**src/rtl/spi_slave_rx_frontend.sv**
```systemverilog
// SPI slave receive front-end: synchronises raw SPI pins, detects the sampling edge and
// assembles MSB-first words with a valid strobe and a mid-word chip-select error flag.
module spi_slave_rx_frontend #(
  parameter int unsigned DATA_W      = 8,
  parameter int unsigned CPOL        = 0,
  parameter int unsigned SYNC_STAGES = 2
) (
  input  logic                      clk,
  input  logic                      reset,
  input  logic                      sclk_raw,
  input  logic                      mosi_raw,
  input  logic                      cs_raw,
  output logic                      cs,
  output logic                      sample,
  output logic                      in,
  output logic [DATA_W-1:0]         rx_byte,
  output logic                      rx_valid,
  output logic                      frame_err,
  output logic [$clog2(DATA_W):0]   bit_cnt
);

  localparam int unsigned CntW         = $clog2(DATA_W) + 1;
  localparam logic        IdleLvl      = (CPOL != 0);
  localparam logic [2:0]  ResyncCycles = 3'(SYNC_STAGES + 1);

  localparam logic [1:0] StResync = 2'd0;
  localparam logic [1:0] StIdle   = 2'd1;
  localparam logic [1:0] StShift  = 2'd2;

  logic [SYNC_STAGES-1:0] sclk_sync_q, mosi_sync_q, cs_sync_q;
  logic                   sclk_dly_q;
  logic                   sclk_s, mosi_s, cs_s, edge_det, word_done;

  logic [1:0]        state_q, state_d;
  logic [2:0]        rs_cnt_q, rs_cnt_d;
  logic [DATA_W-1:0] shift_q, shift_d;
  logic [CntW-1:0]   bit_cnt_q, bit_cnt_d;
  logic              cs_q, cs_d;
  logic              sample_q, sample_d;
  logic              in_q, in_d;
  logic [DATA_W-1:0] rx_byte_q, rx_byte_d;
  logic              rx_valid_q, rx_valid_d;
  logic              frame_err_q, frame_err_d;

  assign sclk_s    = sclk_sync_q[SYNC_STAGES-1];
  assign mosi_s    = mosi_sync_q[SYNC_STAGES-1];
  assign cs_s      = cs_sync_q[SYNC_STAGES-1];
  assign edge_det  = IdleLvl ? (~sclk_s & sclk_dly_q) : (sclk_s & ~sclk_dly_q);
  assign word_done = (bit_cnt_q == CntW'(DATA_W));

  always_comb begin
    state_d     = state_q;
    rs_cnt_d    = rs_cnt_q;
    shift_d     = shift_q;
    bit_cnt_d   = bit_cnt_q;
    sample_d    = 1'b0;
    in_d        = in_q;
    rx_byte_d   = rx_byte_q;
    rx_valid_d  = 1'b0;
    frame_err_d = 1'b0;
    case (state_q)
      StResync: begin
        bit_cnt_d = '0;
        // Wait out the synchroniser fill, then for any frame in flight at reset to end.
        if (rs_cnt_q != ResyncCycles) begin
          rs_cnt_d = rs_cnt_q + 3'd1;
        end else if (cs_s) begin
          state_d = StIdle;
        end
      end
      StIdle: begin
        bit_cnt_d = '0;
        if (!cs_s) state_d = StShift;
      end
      StShift: begin
        if (word_done) begin
          rx_byte_d  = shift_q;
          rx_valid_d = 1'b1;
          bit_cnt_d  = '0;
        end
        // Deselect beats a coincident sampling edge; a just-completed word still counts.
        if (cs_s) begin
          state_d   = StIdle;
          bit_cnt_d = '0;
          if (!word_done && (bit_cnt_q != '0)) frame_err_d = 1'b1;
        end else if (edge_det) begin
          sample_d  = 1'b1;
          in_d      = mosi_s;
          shift_d   = {shift_q[DATA_W-2:0], mosi_s};
          bit_cnt_d = (word_done ? '0 : bit_cnt_q) + CntW'(1);
        end
      end
      default: state_d = StResync;
    endcase
    cs_d = (state_d != StShift);
  end

  always_ff @(posedge clk) begin
    if (reset) begin
      sclk_sync_q <= {SYNC_STAGES{IdleLvl}};
      mosi_sync_q <= '0;
      cs_sync_q   <= '1;
      sclk_dly_q  <= IdleLvl;
      state_q     <= StResync;
      rs_cnt_q    <= '0;
      shift_q     <= '0;
      bit_cnt_q   <= '0;
      cs_q        <= 1'b1;
      sample_q    <= 1'b0;
      in_q        <= 1'b0;
      rx_byte_q   <= '0;
      rx_valid_q  <= 1'b0;
      frame_err_q <= 1'b0;
    end else begin
      sclk_sync_q <= {sclk_sync_q[SYNC_STAGES-2:0], sclk_raw};
      mosi_sync_q <= {mosi_sync_q[SYNC_STAGES-2:0], mosi_raw};
      cs_sync_q   <= {cs_sync_q[SYNC_STAGES-2:0], cs_raw};
      sclk_dly_q  <= sclk_s;
      state_q     <= state_d;
      rs_cnt_q    <= rs_cnt_d;
      shift_q     <= shift_d;
      bit_cnt_q   <= bit_cnt_d;
      cs_q        <= cs_d;
      sample_q    <= sample_d;
      in_q        <= in_d;
      rx_byte_q   <= rx_byte_d;
      rx_valid_q  <= rx_valid_d;
      frame_err_q <= frame_err_d;
    end
  end

  assign cs        = cs_q;
  assign sample    = sample_q;
  assign in        = in_q;
  assign rx_byte   = rx_byte_q;
  assign rx_valid  = rx_valid_q;
  assign frame_err = frame_err_q;
  assign bit_cnt   = bit_cnt_q;

endmodule

```
**config.mk**
```make
export PLATFORM = asap7
export DESIGN_NAME = spi_slave_rx_frontend
export DESIGN_NICKNAME = d
export VERILOG_FILES = /design/src/rtl/spi_slave_rx_frontend.sv
export SDC_FILE = /design/constraint.sdc
export NUM_CORES = 1
export LEC_CHECK = 0
export BUFFER_PORTS_ARGS = -buffer_cell BUFx2_ASAP7_75t_R
export CORE_MARGIN = 1
export CORE_UTILIZATION = 51
export CORNER = TC
export DETAILED_ROUTE_END_ITERATION = 10
export GPL_TIMING_DRIVEN = 0
export PLACE_DENSITY_LB_ADDON = 0.08
export SLEW_MARGIN = 15
export SYNTH_ARGS = -nofsm -noshare
export SYNTH_HDL_FRONTEND = slang
export SYNTH_SLANG_ARGS = --single-unit
```
**constraint.sdc**
```tcl
# times in ps, capacitances in fF
create_clock -name clk -period 230 [get_ports clk]
set_clock_uncertainty 10 [all_clocks]
set_input_delay 11.5 -clock clk [delete_from_list [all_inputs] [get_ports clk]]
set_output_delay 11.5 -clock clk [all_outputs]
set_load 1 [all_outputs]
```
; After elaboration in Yosys (flattened, before gate mapping)
; Index checks and enable logic that the tools add are counted.
[classes]
n_addsub = 2
eq_ne = 5
muxes = 11
bitwise = 4
reduce_logical = 12
[ops]
columns = operator, count
row1 = $mux 4, 3
row2 = $pmux 4 s2, 1
row3 = $mux 2, 3
row4 = $pmux 2 s3, 1
row5 = $reduce_or 3->1, 2
row6 = $add 4x1->4 const B, 1
row7 = $eq 4x4->1 const B, 1
row8 = $reduce_and 2->1, 2
row9 = $reduce_bool 4->1, 1
row10 = $reduce_or 2->1, 2
row11 = $add 3x1->3 const B, 1
row12 = $mux 1, 3
row13 = $ne 3x2->1 const B, 1
row14 = $not 1->1, 3
row15 = $reduce_and 3->1, 1
row16 = $eq 2x1->1 const B, 1
row17 = $eq 2x2->1 const B, 1
row18 = $logic_not 2->1, 1
row19 = $ne 2x2->1 const B, 1
row20 = $reduce_bool 2->1, 1
row21 = $and 1x1->1, 1
row22 = $logic_and 1x1->1, 1
row23 = $logic_not 1->1, 1
[word_totals]
register_bits = 37
inputBits = 5
elab_cells = 48

; Longest topological paths before layout
; Gate-level depths: netlist (run 1).
[logic_depth]
depth_word = 6
depth_mapped = 6

; Worst setup path after synthesis (run 1)
; OpenSTA, ideal clock, no wires.
[synth_timing]
path_type = flip-flop to flip-flop
start = register state_q[0]
end = register rx_byte_q[3] (netlist: rx_byte[3])
arrival_ps = 196.4
required_ps = 199.9
slack_ps = 3.5
stages_incl_launch_ff = 7
path_buffers = 2
cell_sequence = DFFHQNx1 BUFx3 INVx1 OR4x1 BUFx2 NAND2x1 OA211x2
[synth_via]
elab_chain_len = 2
[synth_lines]
columns = element, line_no
row1 = "start, declared", 34  ; logic [1:0] state_q, state_d;
row2 = "start signal, assigned", 104  ; state_q <= StResync;
row3 = "start signal, assigned", 119  ; state_q <= state_d;
row4 = $eq 2x2->1, 61  ; case (state_q)
row5 = $reduce_and 2->1 (no line), -
row6 = "end signal, assigned", 126  ; rx_byte_q <= rx_byte_d;
row7 = "end, declared", 41  ; logic [DATA_W-1:0] rx_byte_q, rx_byte_d;
; No other way between the ends.
; A chain may end at the register's enable or synchronous reset.

; Worst setup path after layout (run 1)
[layout_timing]
start = register bit_cnt_q[1] (netlist: bit_cnt[1])
end = register rx_byte_q[0] (netlist: rx_byte[0])
[layout_via]
elab_chain_len = 2
[layout_lines]
columns = element, line_no
row1 = "start, declared", 37  ; logic [CntW-1:0] bit_cnt_q, bit_cnt_d;
row2 = "start signal, assigned", 122  ; bit_cnt_q <= bit_cnt_d;
row3 = $eq 4x4->1, 49  ; assign word_done = (bit_cnt_q == CntW'(DATA_W));
row4 = $reduce_and 2->1 (no line), -
; No other way between the ends.

==> impl_metrics.yaml, run 1 <==
pwr:
  powerDensity_nw_per_um2: 13300
  power.share.switching_pct: 21.2
  p_leak_nw: 26.5
  power.share.clock_pct: 39.6
  p_comb_share_pct: 5.8
  seq_power_share_pct: 54.5
  p_switching_w: 0.0000743
  power_w: 0.000350
  internal_power_w: 0.000276
  ir_drop_v: 0.00523
detailed_routing:
  avgViaCountPerCell: 5.64
  firstDrtPassIters: 3
  finalWirelength_um: 337
  wire_per_inst_um: 1.35
  drcViolationCount: 0
  drtIter0Drc: 18
  dr_wl_m4_um: 28
  route.m3.wl_um: 158
  vias: 1409
  ant_nets: 0
  wl_m2_um: 139
floorplanning:
  initial_core_util_pct: 53.2
  die_y_um: 8.43
  die_area_um2: 71.0
  num_rows: 23
  core_um2: 39.6
  io_pins: 22
  die_x_um: 8.43
synthesis:
  synthTopCellsByArea: "DFFHQNx1, OA211x2, NAND2x1"
  ys_async_sr_fraction_pct: 0
  yosysTopAreaCell: "DFFHQNx1"
  synth_area_um2: 21.1
  ys_seq_area_share_pct: 49.9
  syn_inst: 158
  syn_area_per_cell_um2: 0.133
  synthDistinctLibCells: 24
  synth-main-ff-cell: "DFFHQNx1"
  syn_nets: 163
  synth_most_common_cell: "DFFHQNx1"
  synth_seq_cells: 36
  yosysTopAreaCellShare_pct: 49.9
  ys_warn_count: 1
  synth_common_cells: "DFFHQNx1, INVx1, NAND2x1"
timing:
  finalCriticalPeriod_ps: 228
  slew_headroom_pct: 83.4
  final_max_slew_viol_count: 0
  setup_viol_count_final: 0
  max_freq_mhz: 4380
  period_share_pct: 99.2
  worstMarginPinSlew_ps: 53.0
  setup_slack_ps: 1.86
  finalHoldViolCount: 0
global_routing:
  grt_max_degree: 12
  grt_pass1_vias: 1366
  grt_overflow: 0
  grt_pass1_wl_um: 571
  grt_usage_pct: 6.50
finish:
  antenna_cells: 0
  drive_above_1_share_pct: 42.6
  areaGrowthSynthToFinish_pct: 25.0
  seqCellArea_um2: 10.5
  fillCellCount: 208
  multi_input_area_um2: 8.31
  utilization_pct: 66.5
  fin_area_um2: 26.3
  final_nets: 208
placement:
  place_area_um2: 23.9
  hpwlAfterDp_um: 235
  gp_congestion: 0.498
  place_ws_ps: -9.61
  port_buffers: 20
clocking:
  clock_path_buffers: 2
  clock_sinks: 36
  cts_tree: "done"
  worst_skew_pair.late_latency_ps: 52
  cts_root_buffer: "BUFx2"
  numCtsBuffers: 5
  htree_num_levels: 2
  clkSlewWorstSetupHoldPaths_ps: 33
setup_path:
  startpoint_type: "flip-flop"
  r2r_slack_ps: 2
  r2r_cells: 5
  crit_fanout: 9
  end_kind: "flip-flop"
  cp_data_arrival_time_ps: 268
  slowest_delay_ps: 73
  path_buf_inv: 1
  worst-endpoint-required_ps: 270
  critPathKind: "reg -> reg"
  cp_slowest_cell: "DFFHQNx1"
  path_delay_family: "simple AND/OR/NAND/NOR gates"
  critical_path_depth: 5
  path_cells: "AND3x1 -> AND4x2 -> BUFx3 -> NAND2x1 -> OA211x2"
  worstReg2RegEnd: "rx_byte[0]$_SDFFE_PP0P_"
  r2r_start: "bit_cnt[1]$_SDFFE_PP0P_"
job:
  drv_cap: 0
hold_path:
  hold_path_startpoint: "mosi_raw"
  hold_path_class: "in -> reg"
  hold_depth: 5
  min_to: "mosi_sync_q[0]$_SDFF_PP0_"
run_status:
  status: "finished clean"
==> cells in the final DEF, fill, tap and decap left out, types with 2 or more instances in the layout <==
cell type / netlist / layout
INVx1: 32 / 32
NOR2x1: 6 / 6
AND4x1: 2 / 2
BUFx2: 4 / 41
OAI21x1: 2 / 2
BUFx3: 2 / 8
DFFHQNx1: 36 / 36
OR2x2: 4 / 4
XNOR2x2: 2 / 2
AND3x1: 5 / 5
AND2x2: 5 / 5
OR4x1: 4 / 4
OR3x1: 3 / 3
AND5x1: 2 / 2
AO21x1: 3 / 3
OA211x2: 18 / 18
NAND2x1: 20 / 20
BUFx6f: 2 / 3
==> power by group through the flow <==
stage / sequential (W) / clock [W] / combinational (W)
4_1_cts: 0.000191 / 0.000140 / 0.0000197
6_report: 0.000191 / 0.000139 / 0.0000204
3_5_place_dp: 0.000199 / 0 / 0.0000153
2_1_floorplan: 0.000199 / 0 / 0.0000131
5_1_grt: 0.000191 / 0.000144 / 0.0000212
3_3_place_gp: 0.000199 / 0 / 0.0000151
==> logic make-up (layout without fill, tap and decap cells) <==
family | after synthesis | in the layout | synth area share (%)
simple gates | 55 | 55 | 25.1
buf+inv | 41 | 87 | 10.7
xor+xnor | 2 | 2 | 1.52
compound gates | 24 | 24 | 12.8
flops | 36 | 36 | 49.9
==> per-layer routing <==
layer  share of wire (%)  GRT usage, %  up-vias
M7                     0             0        -
M6                     0             0        0
M5                   3.0          2.46        0
M4                   8.3          3.60       12
M3                    47          12.5       55
M2                    41          13.5      743
M1                     -             -      599
==> area by class of cell <==
class	instances	share of cell area [%]
sequential	36	39.9
multi-input combinational	81	31.6
timing repair buffer	38	10.9
inverter	33	5.65
tap	46	5.10
clock buffer	8	3.77
buffer	8	3.16
==> worst min-delay path, cell delays in order <==
cell	delay (ps)
BUFx2	15
BUFx2	17
BUFx2	17
AND2x2	17
BUFx2	17
==> repair_timing <==
item                                    in CTS  in global routing
pin swaps                                    1                  0
gates resized for setup                      2                  0
setup buffers                                3                  3
hold buffers                                12                  0
endpoints found under the setup margin      10                  6
endpoints found under the hold margin       10                  0
==> state kept, by name, summed over array words and instances (netlist names) <==
| name | cells |
|---|---|
| rx_byte | 8 |
| shift_q | 8 |
| bit_cnt | 4 |
| rs_cnt_q | 3 |
| cs_sync_q | 2 |
| mosi_sync_q | 2 |
| sclk_sync_q | 2 |
| state_q | 2 |
| cs | 1 |
| frame_err | 1 |
| rx_valid | 1 |
| sample | 1 |
| sclk_dly_q | 1 |
==> how the worst max path moves through the flow <==
stage                       startpoint                      end  slack, ps
3_3_place_gp     state_q[0]$_SDFF_PP0_  rx_byte[3]$_SDFFE_PP0P_         -7
3_5_place_dp     state_q[0]$_SDFF_PP0_  rx_byte[4]$_SDFFE_PP0P_        -10
4_1_cts        bit_cnt[0]$_SDFFE_PP0P_  rx_byte[0]$_SDFFE_PP0P_          3
2_1_floorplan    state_q[0]$_SDFF_PP0_  rx_byte[3]$_SDFFE_PP0P_          3
5_1_grt        bit_cnt[2]$_SDFFE_PP0P_  rx_byte[4]$_SDFFE_PP0P_       -0.2
6_report       bit_cnt[1]$_SDFFE_PP0P_  rx_byte[0]$_SDFFE_PP0P_          2
==> metrics by stage <==
stage	hold WS [ps]	std cells	setup TNS (ps)
after floorplan	7.55	158	0
after global placement	24.1	224	-27.3
after detailed placement	24.4	224	-36.6
after CTS	10.7	247	0
after global routing	9.21	250	-0.172
final	13.1	250	0
No activity file was read; power rests on OpenSTA's default activity.
==> run 2, diff against run 1 <==
- CELL_PAD_IN_SITES_DETAIL_PLACEMENT: default -> 1
- CELL_PAD_IN_SITES_GLOBAL_PLACEMENT: default -> 1
- CORE_UTILIZATION: 51 -> 40
==> run 2 against run 1 <==
Against the previous run:
- sequential share of layout area rose by 0.72 points
- global-route usage fell by 0.81 points
- non-clock buffer count fell by 4
- critical path depth did not move
- design area fell by 1.8%
- setup slack improved by 4.8 ps
- combinational power fell by 2%
- total power fell by 11%
- clock power fell by 27%
- register-to-register slack improved by 5 ps
- die area rose by 21%
==> impl_metrics.yaml, run 2 (synthesized netlist as in run 1, its figures left out) <==
pwr:
  powerDensity_nw_per_um2: 12100
  ir_drop_v: 0.00270
  p_leak_nw: 25.4
  power_w: 0.000313
timing:
  tns_ps: 0
  period_share_pct: 97.1
  worstMarginPinSlew_ps: 55.1
  finalCriticalPeriod_ps: 223
  max_freq_mhz: 4480
  slew_headroom_pct: 82.8
  setup_viol_count_final: 0
  rsz0062_at_grt: "no"
  finalHoldViolCount: 0
  final_max_slew_viol_count: 0
placement:
  hpwlAfterDp_um: 262
  port_buffers: 20
  gp_congestion: 0.557
setup_path:
  crit_fanout: 9
  worst-endpoint-required_ps: 259
  critPathKind: "reg -> reg"
  r2r_start: "state_q[1]$_SDFF_PP0_"
  end_kind: "flip-flop"
  r2r_cells: 5
  startpoint_type: "flip-flop"
  worstReg2RegEnd: "bit_cnt[2]$_SDFFE_PP0P_"
  cp_data_arrival_time_ps: 253
  crit_start: "state_q[1]$_SDFF_PP0_"
  crit_end: "bit_cnt[2]$_SDFFE_PP0P_"
  r2r_slack_ps: 7
detailed_routing:
  firstDrtPassIters: 3
  avgViaCountPerCell: 5.53
  drtIter0Drc: 27
  finalWirelength_um: 365
  drcViolationCount: 0
  wire_per_inst_um: 1.45
  vias: 1387
  ant_nets: 0
finish:
  layout_common_cells: "BUFx2, DFFHQNx1, INVx1"
  antenna_cells: 0
  fillCellCount: 360
  drive_above_1_share_pct: 41.2
  seqCellArea_um2: 10.5
  multi_input_area_um2: 8.31
  areaGrowthSynthToFinish_pct: 22.8
  final_common_cell: "BUFx2"
  final_nets: 204
clocking:
  numCtsBuffers: 5
  worst_skew_pair.late_latency_ps: 51
  cts_root_buffer: "BUFx2"
  clock_sinks: 36
  clkSlewWorstSetupHoldPaths_ps: 31
  clock_path_buffers: 2
  cts_tree: "done"
  htree_num_levels: 2
run_status:
  status: "finished clean"
floorplanning:
  initial_core_util_pct: 41.8
  io_pins: 22
  num_rows: 26
  die_x_um: 9.25
  core_um2: 50.4
  die_y_um: 9.25
  die_area_um2: 85.6
job:
  drv_cap: 0
global_routing:
  grt_usage_pct: 5.69
  grt_pass1_vias: 1461
  grt_max_degree: 11
  grt_overflow: 0
  grt_pass1_wl_um: 629
hold_path:
  hold_path_class: "in -> reg"
-- run 2: cell types whose count changed in the layout (fill, tap and decap cells not counted) --
cell,delta
BUFx10,+1
BUFx24,-1
BUFx3,-5
BUFx4f,-1
BUFx6f,+1
-- run 2: routing by layer --
layer  vias to the layer above  GRT usage (%)  routed length, um
M6                           0              0                  0
M1                         590              -                  -
M4                          12           2.64                 20
M5                           0           1.78                  9
M7                           -              0                  0
M3                          43           11.5                180
M2                         742           11.8                154
-- run 2: area by class of cell --
class	count	share of cell area [%]
buffer	7	2.88
clock buffer	7	2.48
inverter	33	5.75
multi-input combinational	81	32.1
sequential	36	40.6
tap	52	5.87
timing repair buffer	35	10.3
-- run 2: power by group --
group          total [W]  leakage (nW)  internal [W]  switching [W]
combinational  0.0000200          16.7     0.0000108     0.00000919
sequential      0.000191          7.92      0.000187     0.00000371
clock           0.000102         0.716     0.0000446      0.0000570
total           0.000313          25.4      0.000243      0.0000699
-- run 2: worst max-delay path: stages (launching register included) --
cell	delay [ps]
DFFHQNx1	59
BUFx6f	25
OR2x2	25
AND3x1	29
AND5x1	42
OR2x2	20
-- run 2: repair_timing --
action	4_1_cts	5_1_grt
cloned	0	0
setup buffers	2	1
pin swaps	1	0
resized for setup	1	1
hold buffers	12	0
hold endpoints to repair	9	0
endpoints found under the setup margin	12	9
-- run 2: worst min path at each step --
stage               startpoint                   endpoint  slack [ps]  depth (start not counted)
detailed placement    sclk_raw  sclk_sync_q[0]$_SDFF_PP0_          24                          2
global placement      mosi_raw  mosi_sync_q[0]$_SDFF_PP0_          24                          2
CTS                      reset   rs_cnt_q[2]$_SDFFE_PP0P_          11                          5
floorplan             mosi_raw  mosi_sync_q[0]$_SDFF_PP0_           8                          1
global route          mosi_raw  mosi_sync_q[0]$_SDFF_PP0_          11                          5
finish                   reset   rs_cnt_q[2]$_SDFFE_PP0P_          12                          5
-- run 2: per-stage QoR --
step / cell area (um2) / cells / hold WS [ps] / setup slack [ps] / utilization (%)
floorplan: 21.1 / 158 / 7.55 / 3.46 / -
global placement: 24.0 / 230 / 24.1 / -4.68 / 47.7
detailed placement: 24.0 / 230 / 24.5 / -6.38 / 47.7
CTS: 25.8 / 251 / 10.7 / 0.905 / 51.2
global route: 25.9 / 251 / 11.4 / 0.169 / 51.3
finish: 25.9 / 251 / 12.3 / 6.70 / 51.3
==> run 3, diff against run 2 <==
- clock period: 230 -> 180 ps (I/O delays scaled with it)
==> run 3 against run 2 <==
Against the previous run:
- core utilization up 4.5 points
- the run now ends with negative setup slack unresolved
- first-iteration DRC count up 89%
- wire length up 7.7%
- clock power up 23%
- cell count up 6.4%
- highest routed layer unchanged
- clock-buffer cell count up 1
- critical path depth up 1
==> impl_metrics.yaml, run 3 (synthesized netlist as in run 1, its figures left out) <==
clocking:
  clock_sinks: 36
  numCtsBuffers: 5
  cts_tree: "done"
  htree_num_levels: 2
  clock_path_buffers: 2
  worst_skew_pair.late_latency_ps: 52
  clkSlewWorstSetupHoldPaths_ps: 31
  cts_root_buffer: "BUFx2"
timing:
  setup_viol_count_final: 32
  final_max_slew_viol_count: 0
  worstMarginPinSlew_ps: 53.8
  max_freq_mhz: 4500
  rsz0062_at_grt: "yes"
  slew_headroom_pct: 83.2
  finalHoldViolCount: 0
  finalCriticalPeriod_ps: 222
  setup_slack_ps: -42.2
  period_share_pct: 123
  hold_ws_ps: 11.5
finish:
  final_common_cell: "BUFx2"
  drive_above_1_share_pct: 49.3
  final_nets: 219
  areaGrowthSynthToFinish_pct: 33.4
  final-instance-count-excl-fill: 267
  antenna_cells: 0
  layout_common_cells: "BUFx2, DFFHQNx1, INVx1"
hold_path:
  hold_path_class: "in -> reg"
  hold_path_startpoint: "reset"
  hold_depth: 5
  min_to: "state_q[1]$_SDFF_PP0_"
floorplanning:
  die_x_um: 9.25
  num_rows: 26
  die_y_um: 9.25
  die_area_um2: 85.6
  core_um2: 50.4
  io_pins: 22
  initial_core_util_pct: 41.8
run_status:
  status: "finished, violations left"
  violations: "negative setup slack"
placement:
  port_buffers: 20
  dp.cells: 230
  gp_congestion: 0.524
  hpwlAfterDp_um: 269
global_routing:
  grt_max_degree: 11
  grt_pass1_vias: 1498
  grt_pass1_wl_um: 641
  grt_usage_pct: 5.90
  grt_overflow: 0
detailed_routing:
  drtIter0Drc: 51
  drcViolationCount: 0
  avgViaCountPerCell: 5.47
  ant_nets: 0
  wire_per_inst_um: 1.47
  finalWirelength_um: 393
  firstDrtPassIters: 2
  vias: 1460
pwr:
  ir_drop_v: 0.00276
  power_w: 0.000398
  p_leak_nw: 30.8
  powerDensity_nw_per_um2: 14200
setup_path:
  r2r_slack_ps: -42
  r2r_start: "state_q[0]$_SDFF_PP0_"
  worst-endpoint-required_ps: 209
  crit_fanout: 8
  cp_data_arrival_time_ps: 252
  worstReg2RegEnd: "rx_byte[6]$_SDFFE_PP0P_"
  end_kind: "flip-flop"
  startpoint_type: "flip-flop"
  r2r_cells: 6
  critPathKind: "reg -> reg"
job:
  drv_cap: 0
## run 3: cell types whose count changed in the layout (fill, tap and decap cells not counted), moves of 6 or more
cell / previous run / this run
BUFx6f: 4 / 10
NAND2x2: 0 / 6
NAND2x1: 20 / 14
BUFx3: 3 / 14
## run 3: cell type report
cell class                      instances  area [um2]
Fill cell                             354        22.3
Sequential cell                        36        10.5
Clock buffer                            8       0.627
Timing Repair Buffer                   49        4.18
Tap cell                               52        1.52
Multi-Input combinational cell         81        8.78
Inverter                               33        1.55
Buffer                                  8       0.948
## run 3: layer usage
| metal | up-vias | track usage [%] | routed length, um |
|---|---|---|---|
| M1 | 621 | - | - |
| M2 | 772 | 11.5 | 155 |
| M3 | 52 | 12.3 | 201 |
| M4 | 15 | 2.93 | 25 |
| M5 | 0 | 2.07 | 11 |
| M6 | 0 | 0 | 0 |
| M7 | - | 0 | 0 |
## run 3: per-stage QoR
stage | utilization [%] | setup TNS (ps) | instance area (um2) | setup slack, ps
final | 55.7 | -929 | 28.1 | -42.2
after global routing | 55.7 | -1104 | 28.1 | -46.5
after detailed placement | 48.1 | -945 | 24.2 | -53.3
after floorplan | - | -682 | 21.3 | -39.2
after global placement | 48.1 | -889 | 24.2 | -49.4
after CTS | 54.7 | -909 | 27.6 | -43.1
## run 3: worst max path at each step
stage / start / to / slack [ps] / cells past startpoint
final: state_q[0]$_SDFF_PP0_ / rx_byte[6]$_SDFFE_PP0P_ / -42 / 6
after global routing: state_q[0]$_SDFF_PP0_ / rx_byte[3]$_SDFFE_PP0P_ / -47 / 6
after CTS: state_q[0]$_SDFF_PP0_ / rx_byte[3]$_SDFFE_PP0P_ / -43 / 6
after detailed placement: sclk_sync_q[1]$_SDFF_PP0_ / shift_q[7]$_SDFFE_PP0P_ / -53 / 5
after global placement: sclk_sync_q[1]$_SDFF_PP0_ / shift_q[7]$_SDFFE_PP0P_ / -49 / 5
after floorplan: sclk_sync_q[1]$_SDFF_PP0_ / shift_q[7]$_SDFFE_PP0P_ / -39 / 5
## run 3: worst max-delay path, stage by stage, from the launching register on
cell      delay, ps
DFFHQNx1         62
BUFx6f           24
INVx3             7
OR4x1            41
BUFx6f           25
NAND2x1          11
OA211x2          28
## run 3: timing repair
| action | in CTS | in global routing |
|---|---|---|
| gates cloned | 2 | 0 |
| resized for setup | 16 | 8 |
| hold buffers | 12 | 0 |
| endpoints found under the setup margin | 29 | 32 |
| setup buffers | 13 | 3 |
| pin swaps | 13 | 8 |
| hold endpoints to repair | 10 | 0 |
## run 3: report_power, final
group | leakage, nW | switching [W] | total, W | internal [W]
Combinational | 22.2 | 0.0000130 | 0.0000295 | 0.0000165
Clock | 0.614 | 0.0000753 | 0.000125 | 0.0000492
Sequential | 7.92 | 0.00000456 | 0.000244 | 0.000239
